$ cat config.mk
export PLATFORM = asap7
export DESIGN_NAME = count_ctrl
export DESIGN_NICKNAME = d
export VERILOG_FILES = /design/src/rtl/count_ctrl_pkg.sv /design/src/rtl/count_core.sv /design/src/rtl/count_ctrl.sv
export SDC_FILE = /design/constraint.sdc
export NUM_CORES = 1
export LEC_CHECK = 0
export ABC_AREA = 1
export CAP_MARGIN = 0
export CELL_PAD_IN_SITES_DETAIL_PLACEMENT = 1
export CELL_PAD_IN_SITES_GLOBAL_PLACEMENT = 1
export CORE_ASPECT_RATIO = 1.4
export CORE_MARGIN = 1.5
export CORE_UTILIZATION = 25
export CORNER = BC
export DETAILED_ROUTE_END_ITERATION = 10
export DONT_BUFFER_PORTS = 1
export GPL_TIMING_DRIVEN = 0
export PLACE_DENSITY = 0.48
export SYNTH_ARGS = -nofsm -noshare
export SYNTH_HDL_FRONTEND = slang
export SYNTH_SLANG_ARGS = --single-unit
$ cat constraint.sdc
# times in ps, capacitances in fF
create_clock -name clk -period 280 [get_ports clk]
set_input_delay 56 -clock clk [delete_from_list [all_inputs] [get_ports clk]]
set_output_delay 56 -clock clk [all_outputs]
set_load 1 [all_outputs]
$ cat src/rtl/count_ctrl_pkg.sv
// Shared definitions for the count_ctrl sequencing controller and its counter core.
package count_ctrl_pkg;

  localparam int DEF_WIDTH = 3;
  localparam int DEF_OVF_W = 8;

  typedef enum logic [1:0] {
    ST_IDLE  = 2'd0,
    ST_RUN   = 2'd1,
    ST_PAUSE = 2'd2
  } state_t;

endpackage : count_ctrl_pkg

$ cat src/rtl/count_core.sv
// Binary counter with synchronous clear, enable and terminal-count compare.
// The count stops at limit; wrapping back to zero is the controller's decision via clr.
module count_core
  import count_ctrl_pkg::*;
#(
  parameter int WIDTH = DEF_WIDTH
) (
  input  logic             clk,
  input  logic             res,
  input  logic             clr,
  input  logic             en,
  input  logic [WIDTH-1:0] limit,
  output logic [WIDTH-1:0] count,
  output logic             tc
);

  logic at_limit;

  assign at_limit = (count == limit);
  assign tc       = en & at_limit;

  // NOTE: sequential state uses non-blocking assignments so every flop samples pre-edge values.
  always_ff @(posedge clk or negedge res) begin
    if (!res) begin
      count <= '0;
    end else if (clr) begin
      count <= '0;
    end else if (en && !at_limit) begin
      count <= count + 1'b1;
    end
  end

endmodule : count_core

$ cat src/rtl/count_ctrl.sv
// Start/stop/pause sequencer around count_core: programmable terminal count,
// one-shot or auto-reload operation, registered done pulse and saturating reload tally.
module count_ctrl
  import count_ctrl_pkg::*;
#(
  parameter int WIDTH = DEF_WIDTH,
  parameter int OVF_W = DEF_OVF_W
) (
  input  logic             clk,
  input  logic             res,
  input  logic             start,
  input  logic             stop,
  input  logic             tick,
  input  logic             mode,
  input  logic [WIDTH-1:0] load_val,
  output logic [WIDTH-1:0] count,
  output logic             busy,
  output logic             done,
  output logic [OVF_W-1:0] ovf_cnt
);

  state_t           state, state_nxt;
  logic [WIDTH-1:0] limit;
  logic             mode_q;
  logic             launch;
  logic             done_set;
  logic             reload;
  logic             core_clr;
  logic             core_en;
  logic             tc;

  // Enable is decoded straight from registered state so tc never feeds back into itself.
  assign core_en = (state == ST_RUN) & tick & ~stop;

  count_core #(.WIDTH(WIDTH)) u_core (
    .clk   (clk),
    .res   (res),
    .clr   (core_clr),
    .en    (core_en),
    .limit (limit),
    .count (count),
    .tc    (tc)
  );

  always_ff @(posedge clk or negedge res) begin
    if (!res) begin
      state <= ST_IDLE;
    end else begin
      state <= state_nxt;
    end
  end

  // NOTE: every output of this block gets a default first, so no path infers a latch.
  always_comb begin
    state_nxt = state;
    launch    = 1'b0;
    done_set  = 1'b0;
    reload    = 1'b0;
    core_clr  = 1'b0;
    case (state)
      ST_IDLE: begin
        if (start && !stop) begin
          launch   = 1'b1;
          core_clr = 1'b1;
          if (load_val == '0 && !mode) begin
            done_set = 1'b1;
          end else begin
            state_nxt = ST_RUN;
          end
        end
      end
      ST_RUN: begin
        if (stop) begin
          state_nxt = ST_PAUSE;
        end else if (tc) begin
          done_set = 1'b1;
          if (mode_q) begin
            reload   = 1'b1;
            core_clr = 1'b1;
          end else begin
            state_nxt = ST_IDLE;
          end
        end
      end
      ST_PAUSE: begin
        if (stop) begin
          state_nxt = ST_IDLE;
          core_clr  = 1'b1;
        end else if (start) begin
          state_nxt = ST_RUN;
        end
      end
      default: state_nxt = ST_IDLE;
    endcase
  end

  // Terminal value and mode are captured only at launch; pause/resume never reloads them.
  always_ff @(posedge clk or negedge res) begin
    if (!res) begin
      limit   <= '0;
      mode_q  <= 1'b0;
      done    <= 1'b0;
      ovf_cnt <= '0;
    end else begin
      done <= done_set;
      if (launch) begin
        limit   <= load_val;
        mode_q  <= mode;
        ovf_cnt <= '0;
      end else if (reload && ovf_cnt != '1) begin
        ovf_cnt <= ovf_cnt + 1'b1;
      end
    end
  end

  assign busy = (state == ST_RUN) || (state == ST_PAUSE);

endmodule : count_ctrl

# After elaboration in Yosys (flattened, before gate mapping)
# Index checks and enable logic that the tools add are counted.
[totals] inputBits=9 reg_bits=18 n_memories=0 ram_bits=0 word_cells=59 rom_bits=0 out_inout_bits=13 latch_bits=0
[op_classes] n_shift=0 n_reduce_logical=13 n_bitwise=4 n_eq_ne=9 order_cmp=0 mux=25 n_div=0 addsub=2 multipliers=0
[op_table] op="two-way mux 8 bit" count=2
[op_table] op="two-way mux 2 bit" count=7
[op_table] op="two-way mux 1 bit" count=11
[op_table] op="!= test 3 bit, second input constant" count=3
[op_table] op="adder 8 x 1 -> 8 bit, second input constant" count=1
[op_table] op="!= test 8 bit, second input constant" count=1
[op_table] op="two-way mux 3 bit" count=2
[op_table] op="case mux 2 bit (3 select lines)" count=1
[op_table] op="AND reduction 5 bit" count=1
[op_table] op="logical AND 1 bit" count=4
[op_table] op="!= test 2 bit, second input constant" count=2
[op_table] op="nonzero test 2 bit" count=2
[op_table] op="adder 3 x 1 -> 3 bit, second input constant" count=1
[op_table] op="AND 1 bit" count=3
[op_table] op="equality test 3 bit" count=1
[op_table] op="logical NOT 1 bit" count=3
[op_table] op="logical NOT 3 bit" count=1
[op_table] op="case mux 1 bit (3 select lines)" count=1
[op_table] op="equality test 2 x 1 -> 1 bit, second input constant" count=1
[op_table] op="equality test 2 bit, second input constant" count=1
[op_table] op="logical NOT 2 bit" count=1
[op_table] op="case mux 1 bit (2 select lines)" count=1
[op_table] op="logical OR 1 bit" count=1
[op_table] op="inverter 1 bit" count=1

# Depth between registers and ports, before layout
# Gate-level depths: netlist of the first run.
[logic_depth] word_depth=10 mapped_depth=8 ltp_nobuf=8

# By module
# Synthesis of the first run repeated with hierarchy kept, for this count alone.
[unflattened] hier_cells=152 area_unflattened_um2=19.741
[modules_own_cells] mod="count_ctrl" seq_area_each_um2=5.686 cells_each=122 instances=1 area_each_um2=15.907
[modules_own_cells] mod="count_core" seq_area_each_um2=1.137 cells_each=30 instances=1 area_each_um2=3.835

# Worst setup path after synthesis of the first run
# No wires, ideal clock.
[synth_timing] kind="flip-flop to flip-flop" start="reg ovf_cnt[0]" end="reg ovf_cnt[0]" n_path_buf=0 synth_period_minus_slack_ps=185.5 t_required_ps=265.0 setup_slack_ps=94.5 stages_incl_launch_ff=8 t_arrival_ps=170.5 setup_ps=15.0 cell_sequence="DFFASRHQNx1 -> NOR2x2 -> NAND3x1 -> NOR2x1 -> NAND2x2 -> NAND2x2 -> AND2x2 -> NOR2x1"
[synth_via] elab_chain_cells=3 elab_cells_between_ends=6 classes_between="add/sub: 1; eq/ne: 1; mux: 2; reduce/logical: 2"
[synth_lines] item="start: declaration" line_no="count_ctrl.sv:19" text="output logic [OVF_W-1:0] ovf_cnt"
[synth_lines] item="start signal: assignment" line_no="count_ctrl.sv:111" text="ovf_cnt <= ovf_cnt + 1'b1;"
[synth_lines] item="adder 8 x 1 -> 8 bit or != test 8 bit (tied branches)" line_no="count_ctrl.sv:111, count_ctrl.sv:110"
[synth_lines] item="two-way mux 8 bit or logical AND 1 bit (tied branches)" line_no="count_ctrl.sv:110" text="end else if (reload && ovf_cnt != '1) begin"
[synth_lines] item="two-way mux 8 bit or nonzero test 2 bit (tied branches)"
# Parallel ways exist; a longest one is shown, timed or not. The select of a mux whose other input is x is not followed.
# A chain may end at the register's enable or synchronous reset.

# Worst setup path in the final report of the first run
[layout_timing] start="reg state[1]" end="out busy"
[layout_via] elab_chain_cells=2 elab_cells_between_ends=3 classes_between="eq/ne: 2; reduce/logical: 1"
[layout_lines] item="start: declaration" line_no="count_ctrl.sv:22" text="state_t state, state_nxt;"
[layout_lines] item="start signal: assignment" line_no="count_ctrl.sv:49" text="state <= state_nxt;"
[layout_lines] item="equality test 2 x 1 -> 1 bit or equality test 2 bit (tied branches)" line_no="count_ctrl.sv:116" text="assign busy = (state == ST_RUN) || (state == ST_PAUSE);"
[layout_lines] item="logical OR 1 bit (*)" line_no="count_ctrl.sv:116"
[layout_lines] item="end: declaration" line_no="count_ctrl.sv:17" text="output logic busy,"
# Every way passes the cells marked *; elsewhere a longest branch is shown, timed or not.

==> summary.txt, run 1 <==
Status
  • Run status: finished clean

Logic synthesis
  • Yosys cell types: 20
  • Post-synthesis sequential area ratio: 38.7%
  • Post-Syn Area: 17.6 sq um
  • Mapped Avg Cell Area: 0.145 sq um
  • Gate Count Post-Synth: 122
  • Number of synthesized register bits: 18
  • Yosys warns: 1

Global route
  • Total congestion overflow: 0
  • GRT Util Overall: 3.32%
  • Largest net degree at the start of global routing: 19
  • Number of global-route vias before repair: 1118
  • First-pass GRT wire length: 544 um

Route
  • DRT M2 WL: 123 um
  • M4 WL: 23 um
  • First-pass iteration count of the detailed router: 2
  • Vias post-DR: 1022
  • Routed M3 length: 170 um
  • DRC viols: 0
  • Initial DRC Count: 10
  • DR vias/cell: 4.73
  • Total Routed Length: 331 um
  • DR WL/cell: 1.53 um
  • Routed Antenna Nets: 0

Layout
  • Area growth, synth to finish: 18.8%
  • Fill cells: 382
  • Commonest cells after routing, fill and taps aside: INVx1, DFFASRHQNx1, TIEHIx1
  • Finished Core Util: 30.5%
  • Layout cell share with drive strength beyond 1: 19.4%
  • Nets@finish: 154
  • Commonest non-fill, non-tap cell in the layout: INVx1
  • Diodes inserted: 0

STA
  • Endpoints failing setup: 0
  • F_max: 4910 MHz
  • Setup TNS Final: 0 ps
  • Final hold vios: 0
  • Crit path time final: 204 ps
  • Relative max-transition margin: 80.5%
  • Count of pins over their slew limit: 0
  • RSZ-0062 raised after global routing: false
  • Layout Skew: 2.47 ps
  • Worst-margin pin slew: 62.4 ps
  • Crit share post-route: 72.7%

Clocking
  • Longest Clk Path Bufs: 2
  • Sink Count: 18
  • Post-CTS setup repair buffer count: 0
  • H-Tree Level Count: 1
  • CTS tree: built
  • Number of buffers created by CTS: 3
  • Clk pin slew, worst setup/hold paths: 24 ps
  • Worst-skew pair later-pin latency: 34 ps
  • Clock root buffer: BUFx2

Pwr
  • Switch Pwr: 0.197 mW
  • Leakage Power: 9.14 nW
  • Power consumption: 0.434 mW
  • Seq pwr share: 38.1%
  • Clock network power share: 14.4%
  • Pwr Density: 20700 mW/mm^2
  • Peak VDD IR: 0.00328 V
  • Comb pwr share: 47.4%
  • Switch share: 45.3%
  • Internal Dissipation: 0.237 mW

Hold path
  • Hold crit path type: in -> reg
  • Worst hold stages: 2

Placement
  • Placer congestion estimate: 0.525
  • Detailed-placement wirelength estimate: 269 um
  • IO buf count: 0

Worst setup path
  • Worst setup SP type: flip-flop
  • WP data arrival: 148 ps
  • Critical Path Sink Type: primary output
  • WS Path Type: reg -> out
  • Crit-path max FO: 4
  • Worst r2r path cells: 7
  • Crit path required time: 224 ps

Floorplanning
  • DIE HEIGHT: 12.9 um
  • Die Footprint: 131 sq um
  • Cell row count: 36
  • Initial Utilization: 25.7%
  • Core area: 68.8 sq um
  • Io pins: 22
  • DIE WIDTH: 10.1 um

Flow run
  • Max_cap viols: 0
## per-layer routing
layer  share of wire, %  track usage [%]
M2                   37             6.47
M3                   51             7.13
M4                  6.9             1.41
M5                  3.9             1.12
M6                    0                0
M7                    0                0
## state kept, by name, indices dropped and copies added, names as in the netlist
register      count
done              1
limit             3
mode_q            1
ovf_cnt           8
state             2
u_core.count      3
## cell usage after synthesis
library cell	count	area, sq um
OA22x2	1	0.146
AND3x1	2	0.175
NAND2x2	3	0.437
AO21x1	7	0.612
INVx2	3	0.175
XNOR2x1	3	0.525
TIEHIx1	1	0.0437
NOR3x1	1	0.160
INVx1	19	0.831
OAI21x1	12	1.40
AOI21x1	3	0.350
NAND3x1	8	1.28
NAND3x2	2	0.583
AND2x2	6	0.525
NOR3x2	1	0.292
XOR2x2	5	0.802
NOR2x2	2	0.292
NAND2x1	8	0.700
NOR2x1	17	1.49
DFFASRHQNx1	18	6.82
## power groups by stage
| stage | Combinational (mW) | Clock, mW | Sequential [mW] |
|---|---|---|---|
| finish | 0.206 | 0.0626 | 0.165 |
| global route | 0.218 | 0.0674 | 0.169 |
| CTS | 0.207 | 0.0642 | 0.167 |
| detailed placement | 0.207 | 0 | 0.169 |
| global placement | 0.205 | 0 | 0.169 |
| floorplan | 0.191 | 0 | 0.164 |
## critical path, cell delays in order (launching register included)
cell and delay (ps):
DFFASRHQNx1 54, INVx2 16, NOR2x2 13, INVx1 21, NAND2x1 11
## layout make-up
class	instances	area, sq um	share of cell area, %
tap	72	2.10	10.0
timing repair buffer	1	0.0729	0.348
sequential	18	6.82	32.6
clock buffer	4	0.394	1.88
inverter	22	1.01	4.80
multi-input combinational	81	9.77	46.6
tie	18	0.787	3.76
## final timing paths
check | from | endpoint | slack (ps)
max in group asynchronous | res | ovf_cnt[6]$_DFFE_PN0P_ | 240
min in group asynchronous | res | state[1]$_DFFE_PN0P_ | 27
worst min-delay path | stop | state[1]$_DFFE_PN0P_ | 20
worst max-delay path | state[1]$_DFFE_PN0P_ | busy | 76
worst max register to register | ovf_cnt[0]$_DFFE_PN0P_ | ovf_cnt[0]$_DFFE_PN0P_ | 81
worst min register to register | ovf_cnt[7]$_DFFE_PN0P_ | ovf_cnt[7]$_DFFE_PN0P_ | 41
## logic make-up after synthesis
logic type                share of synthesized area (%)
AOI/OAI and AO/OA                                  14.2
xor gates and xnor gates                           7.52
buffers and inverters                              5.70
DFF                                                38.7
other                                             0.248
and+or+nand+nor                                    33.6
## per-stage QoR
stage	setup WS [ps]	std cells	hold slack, ps	instance area, sq um
after floorplan	94.5	139	38.3	18.4
after global placement	82.6	211	39.6	20.5
after detailed placement	81.7	211	39.6	20.5
after CTS	74.1	215	0.0538	20.9
after global routing	68.7	216	17.9	21.0
final	76.3	216	20.2	21.0
## what timing repair did
item                      CTS  global route
gates resized for setup     0             0
hold buffers                0             1
hold endpoints to repair    0            18
No activity file was read; power rests on OpenSTA's default activity.
==> run 2, diff against run 1 <==
Settings changed: ABC_AREA 1 to 0, PLACE_DENSITY 0.48 to 0.5.
Clock period 280 ps to 170 ps, I/O delays scaled along.
==> run 2 against run 1 <==
Compared with the run above:
- largest power group unchanged
- area after synthesis shrank 12%
- count of clock-buffer cells in the layout shrank 1
- register-to-register slack lost 95 ps
- critical endpoint is now ovf_cnt[0]$_DFFE_PN0P_
- the flow now finishes with violations (negative setup slack)
- first-iteration DRC count grew 10%
==> summary.txt, run 2 <==
Status
  • Run status: finished with violations
  • Failing checks: negative setup slack

Logic synthesis
  • Cell taking the most area after synthesis: DFFASRHQNx1
  • Yosys warns: 1 (unchanged)
  • Gate Count Post-Synth: 115 (-5.7%)
  • Commonest cells post-synth: DFFASRHQNx1, INVx1, AO21x1
  • Post-synthesis async set-or-reset flop share: 100% (unchanged)
  • Post-synthesis sequential area ratio: 43.9% (+5.2 points)
  • Synth Flop Type: DFFASRHQNx1
  • Top cell type's share of synthesized area: 43.9% (+5.2 points)
  • Area contributors post-synth: DFFASRHQNx1, AO21x1, INVx1, AND2x2, OR3x1
  • Yosys cell types: 25 (+25%)
  • Number of synthesized register bits: 18 (unchanged)
  • Post-Syn Area: 15.5 sq um (-12%)
  • Mapped Avg Cell Area: 0.135 sq um (-6.5%)

Layout
  • Nets@finish: 168 (+9.1%)
  • Diodes inserted: 0 (unchanged)
  • Post-route design area: 20.7 sq um (-1.1%)
  • Layout cell share with drive strength beyond 1: 34.4% (+15 points)
  • Commonest cells after routing, fill and taps aside: BUFx3, DFFASRHQNx1, TIEHIx1
  • Biggest register: ovf_cnt
  • Area growth, synth to finish: 33.3%
  • Top flop regs: ovf_cnt (8), limit (3), u_core.count (3)
  • Fill cells: 364 (-4.7%)
  • Finished Core Util: 34.0% (+3.5 points)
  • Max reg flops: 8 (unchanged)
  • Fin cells: 225 (+4.2%)

Placement
  • IO buf count: 0 (unchanged)
  • Placed cell areas: 18.5 sq um (-9.9%)
  • Detailed-placement wirelength estimate: 274 um (+1.9%)
  • Dpl cells: 200 (-5.2%)
  • Worst slack at placement: -24.7 ps (-106 ps)
  • Placer congestion estimate: 0.537 (+2.3%)

Worst setup path
  • Worst setup SP type: flip-flop
  • Critical path buffers and inverters: 3 (+1)
  • CP Cell Sequence: BUFx6f, INVx4, OR4x2, BUFx6f, NOR3x2, XNOR2x2, AND2x2
  • Worst R2R Setup Slack: -15 ps (-95 ps)
  • WP data arrival: 208 ps (+60 ps)
  • CP max stage delay: 45 ps (-8 ps)
  • WS Path Type: reg -> reg
  • Worst r2r path cells: 7 (unchanged)
  • Crit path top cell by count: BUFx6f
  • Crit path max-delay family: simple AND/OR/NAND/NOR gates
  • Slowest cell on the critical path: DFFASRHQNx1
  • Critical Path Sink Type: flip-flop
  • Crit path required time: 193 ps (-31 ps)
  • CP Depth: 7 (+3)
  • Crit-path max FO: 6 (+2)

STA
  • Count of pins over their slew limit: 0 (unchanged)
  • Hold_ws: 2.12 ps (-18.0 ps)
  • Worst-margin pin slew: 64.8 ps (+2.41 ps)
  • Final hold vios: 0 (unchanged)
  • Endpoints failing setup: 10 (+10)
  • Final WS setup: -14.9 ps (-91.2 ps)
  • F_max: 5410 MHz
  • Crit path time final: 185 ps
  • Relative max-transition margin: 79.7% (-0.75 points)
  • Layout Skew: 2.19 ps (-0.282 ps)
  • Crit share post-route: 109%
  • RSZ-0062 raised after global routing: true

Flow run
  • Max_cap viols: 0 (unchanged)

Floorplanning
  • DIE WIDTH: 9.66 um (-4.3%)
  • Die Footprint: 119 sq um (-8.8%)
  • Core area: 61.0 sq um (-11%)
  • DIE HEIGHT: 12.3 um (-4.7%)
  • Io pins: 22 (unchanged)
  • Initial Utilization: 25.5% (-0.17 points)
  • Cell row count: 34 (-5.6%)

Route
  • Total Routed Length: 362 um (+9.4%)
  • Initial DRC Count: 11 (+1)
  • Routed M3 length: 198 um (+16%)
  • DR vias/cell: 5.11 (+8.0%)
  • DRT M2 WL: 119 um (-3.3%)
  • DR WL/cell: 1.61 um (+5.0%)
  • First-pass iteration count of the detailed router: 2 (unchanged)
  • Vias post-DR: 1150 (+13%)
  • Routed Antenna Nets: 0 (unchanged)
  • DRC viols: 0 (unchanged)
  • M4 WL: 33 um (+43%)

Pwr
  • Leakage Power: 11.3 nW (+23%)
  • Internal Dissipation: 0.212 mW (-11%)
  • Comb pwr share: 40.3% (-7.1 points)
  • Pwr Density: 16200 mW/mm^2 (-22%)
  • Seq pwr share: 37.9% (-0.2 points)
  • Switch Pwr: 0.124 mW (-37%)
  • Peak VDD IR: 0.00311 V (-4.9%)
  • Clock network power share: 21.8% (+7.4 points)
  • Switch share: 36.8% (-8.5 points)

Clocking
  • H-Tree Level Count: 1 (unchanged)
  • Worst-skew pair later-pin latency: 33 ps (about the same)
  • CTS tree: built
  • Sink Count: 18 (unchanged)
  • Number of buffers created by CTS: 3 (unchanged)
  • Clk pin slew, worst setup/hold paths: 22 ps (about the same)
  • Longest Clk Path Bufs: 2 (unchanged)
  • Clock root buffer: BUFx2

Global route
  • Largest net degree at the start of global routing: 19 (unchanged)
  • Number of global-route vias before repair: 1205 (+7.8%)
  • Total congestion overflow: 0 (unchanged)
  • GRT Util Overall: 3.98% (+0.66 points)
  • First-pass GRT wire length: 581 um (+6.8%)

Hold path
  • Hold crit path type: in -> reg
  • Worst hold stages: 2 (unchanged)
-- run 2: worst register-to-register path: stages (launching register included) --
cell and delay (ps):
DFFASRHQNx1 45, BUFx6f 15, INVx4 5, OR4x2 39
BUFx6f 18, NOR3x2 15, XNOR2x2 24, AND2x2 14
-- run 2: worst paths after layout --
check / to / start
worst min register to register: ovf_cnt[7]$_DFFE_PN0P_ / ovf_cnt[7]$_DFFE_PN0P_
worst min-delay path: state[1]$_DFFE_PN0P_ / start
worst max-delay path: ovf_cnt[0]$_DFFE_PN0P_ / state[1]$_DFFE_PN0P_
worst max register to register: ovf_cnt[0]$_DFFE_PN0P_ / state[1]$_DFFE_PN0P_
min in group asynchronous: ovf_cnt[4]$_DFFE_PN0P_ / res
max in group asynchronous: ovf_cnt[7]$_DFFE_PN0P_ / res
-- run 2: layer usage --
metal,track usage (%),share of wire [%],vias to the layer above
M7,0,0,-
M6,0,0,0
M5,1.33,3.0,0
M4,1.87,9.1,12
M3,9.04,55,49
M2,6.98,33,642
M1,-,-,447
-- run 2: per-stage QoR --
| stage | power, mW | setup TNS, ps |
|---|---|---|
| 6_report | 0.336 | -113 |
| 5_1_grt | 0.349 | -169 |
| 4_1_cts | 0.327 | -83.8 |
| 3_5_place_dp | 0.232 | -160 |
| 3_3_place_gp | 0.230 | -143 |
| 2_1_floorplan | 0.223 | -63.3 |
-- run 2: power by group through the flow --
stage                     logic [mW]  registers, mW  clock network [mW]
after floorplan               0.0909          0.132                   0
after global placement        0.0971          0.133                   0
after detailed placement      0.0983          0.134                   0
after CTS                      0.123          0.129              0.0751
after global routing           0.142          0.128              0.0784
final                          0.135          0.127              0.0732
-- run 2: cell families after synthesis --
family          Yosys count  synth area share, %
simple gates             50                 30.9
other cells               1                0.281
flops                    18                 43.9
buf+inv                  21                 6.75
compound gates           19                 11.9
xor+xnor                  6                 6.29
-- run 2: layout make-up --
| class | instances | area (sq um) | share of cell area (%) |
|---|---|---|---|
| Multi-Input combinational cell | 75 | 7.76 | 37.4 |
| Timing Repair Buffer | 22 | 1.98 | 9.57 |
| Buffer | 3 | 0.321 | 1.55 |
| Sequential cell | 18 | 6.82 | 32.9 |
| Tap cell | 68 | 1.98 | 9.57 |
| Tie cell | 18 | 0.787 | 3.80 |
| Inverter | 18 | 0.846 | 4.08 |
| Clock buffer | 3 | 0.219 | 1.06 |
-- run 2: timing repair --
action / CTS / global route
gates resized for setup: 4 / 2
cloned: 0 / 0
hold buffers: 4 / 0
hold endpoints to repair: 21 / 0
pin swaps: 15 / 9
setup buffers: 13 / 5
setup endpoints to repair: 11 / 13
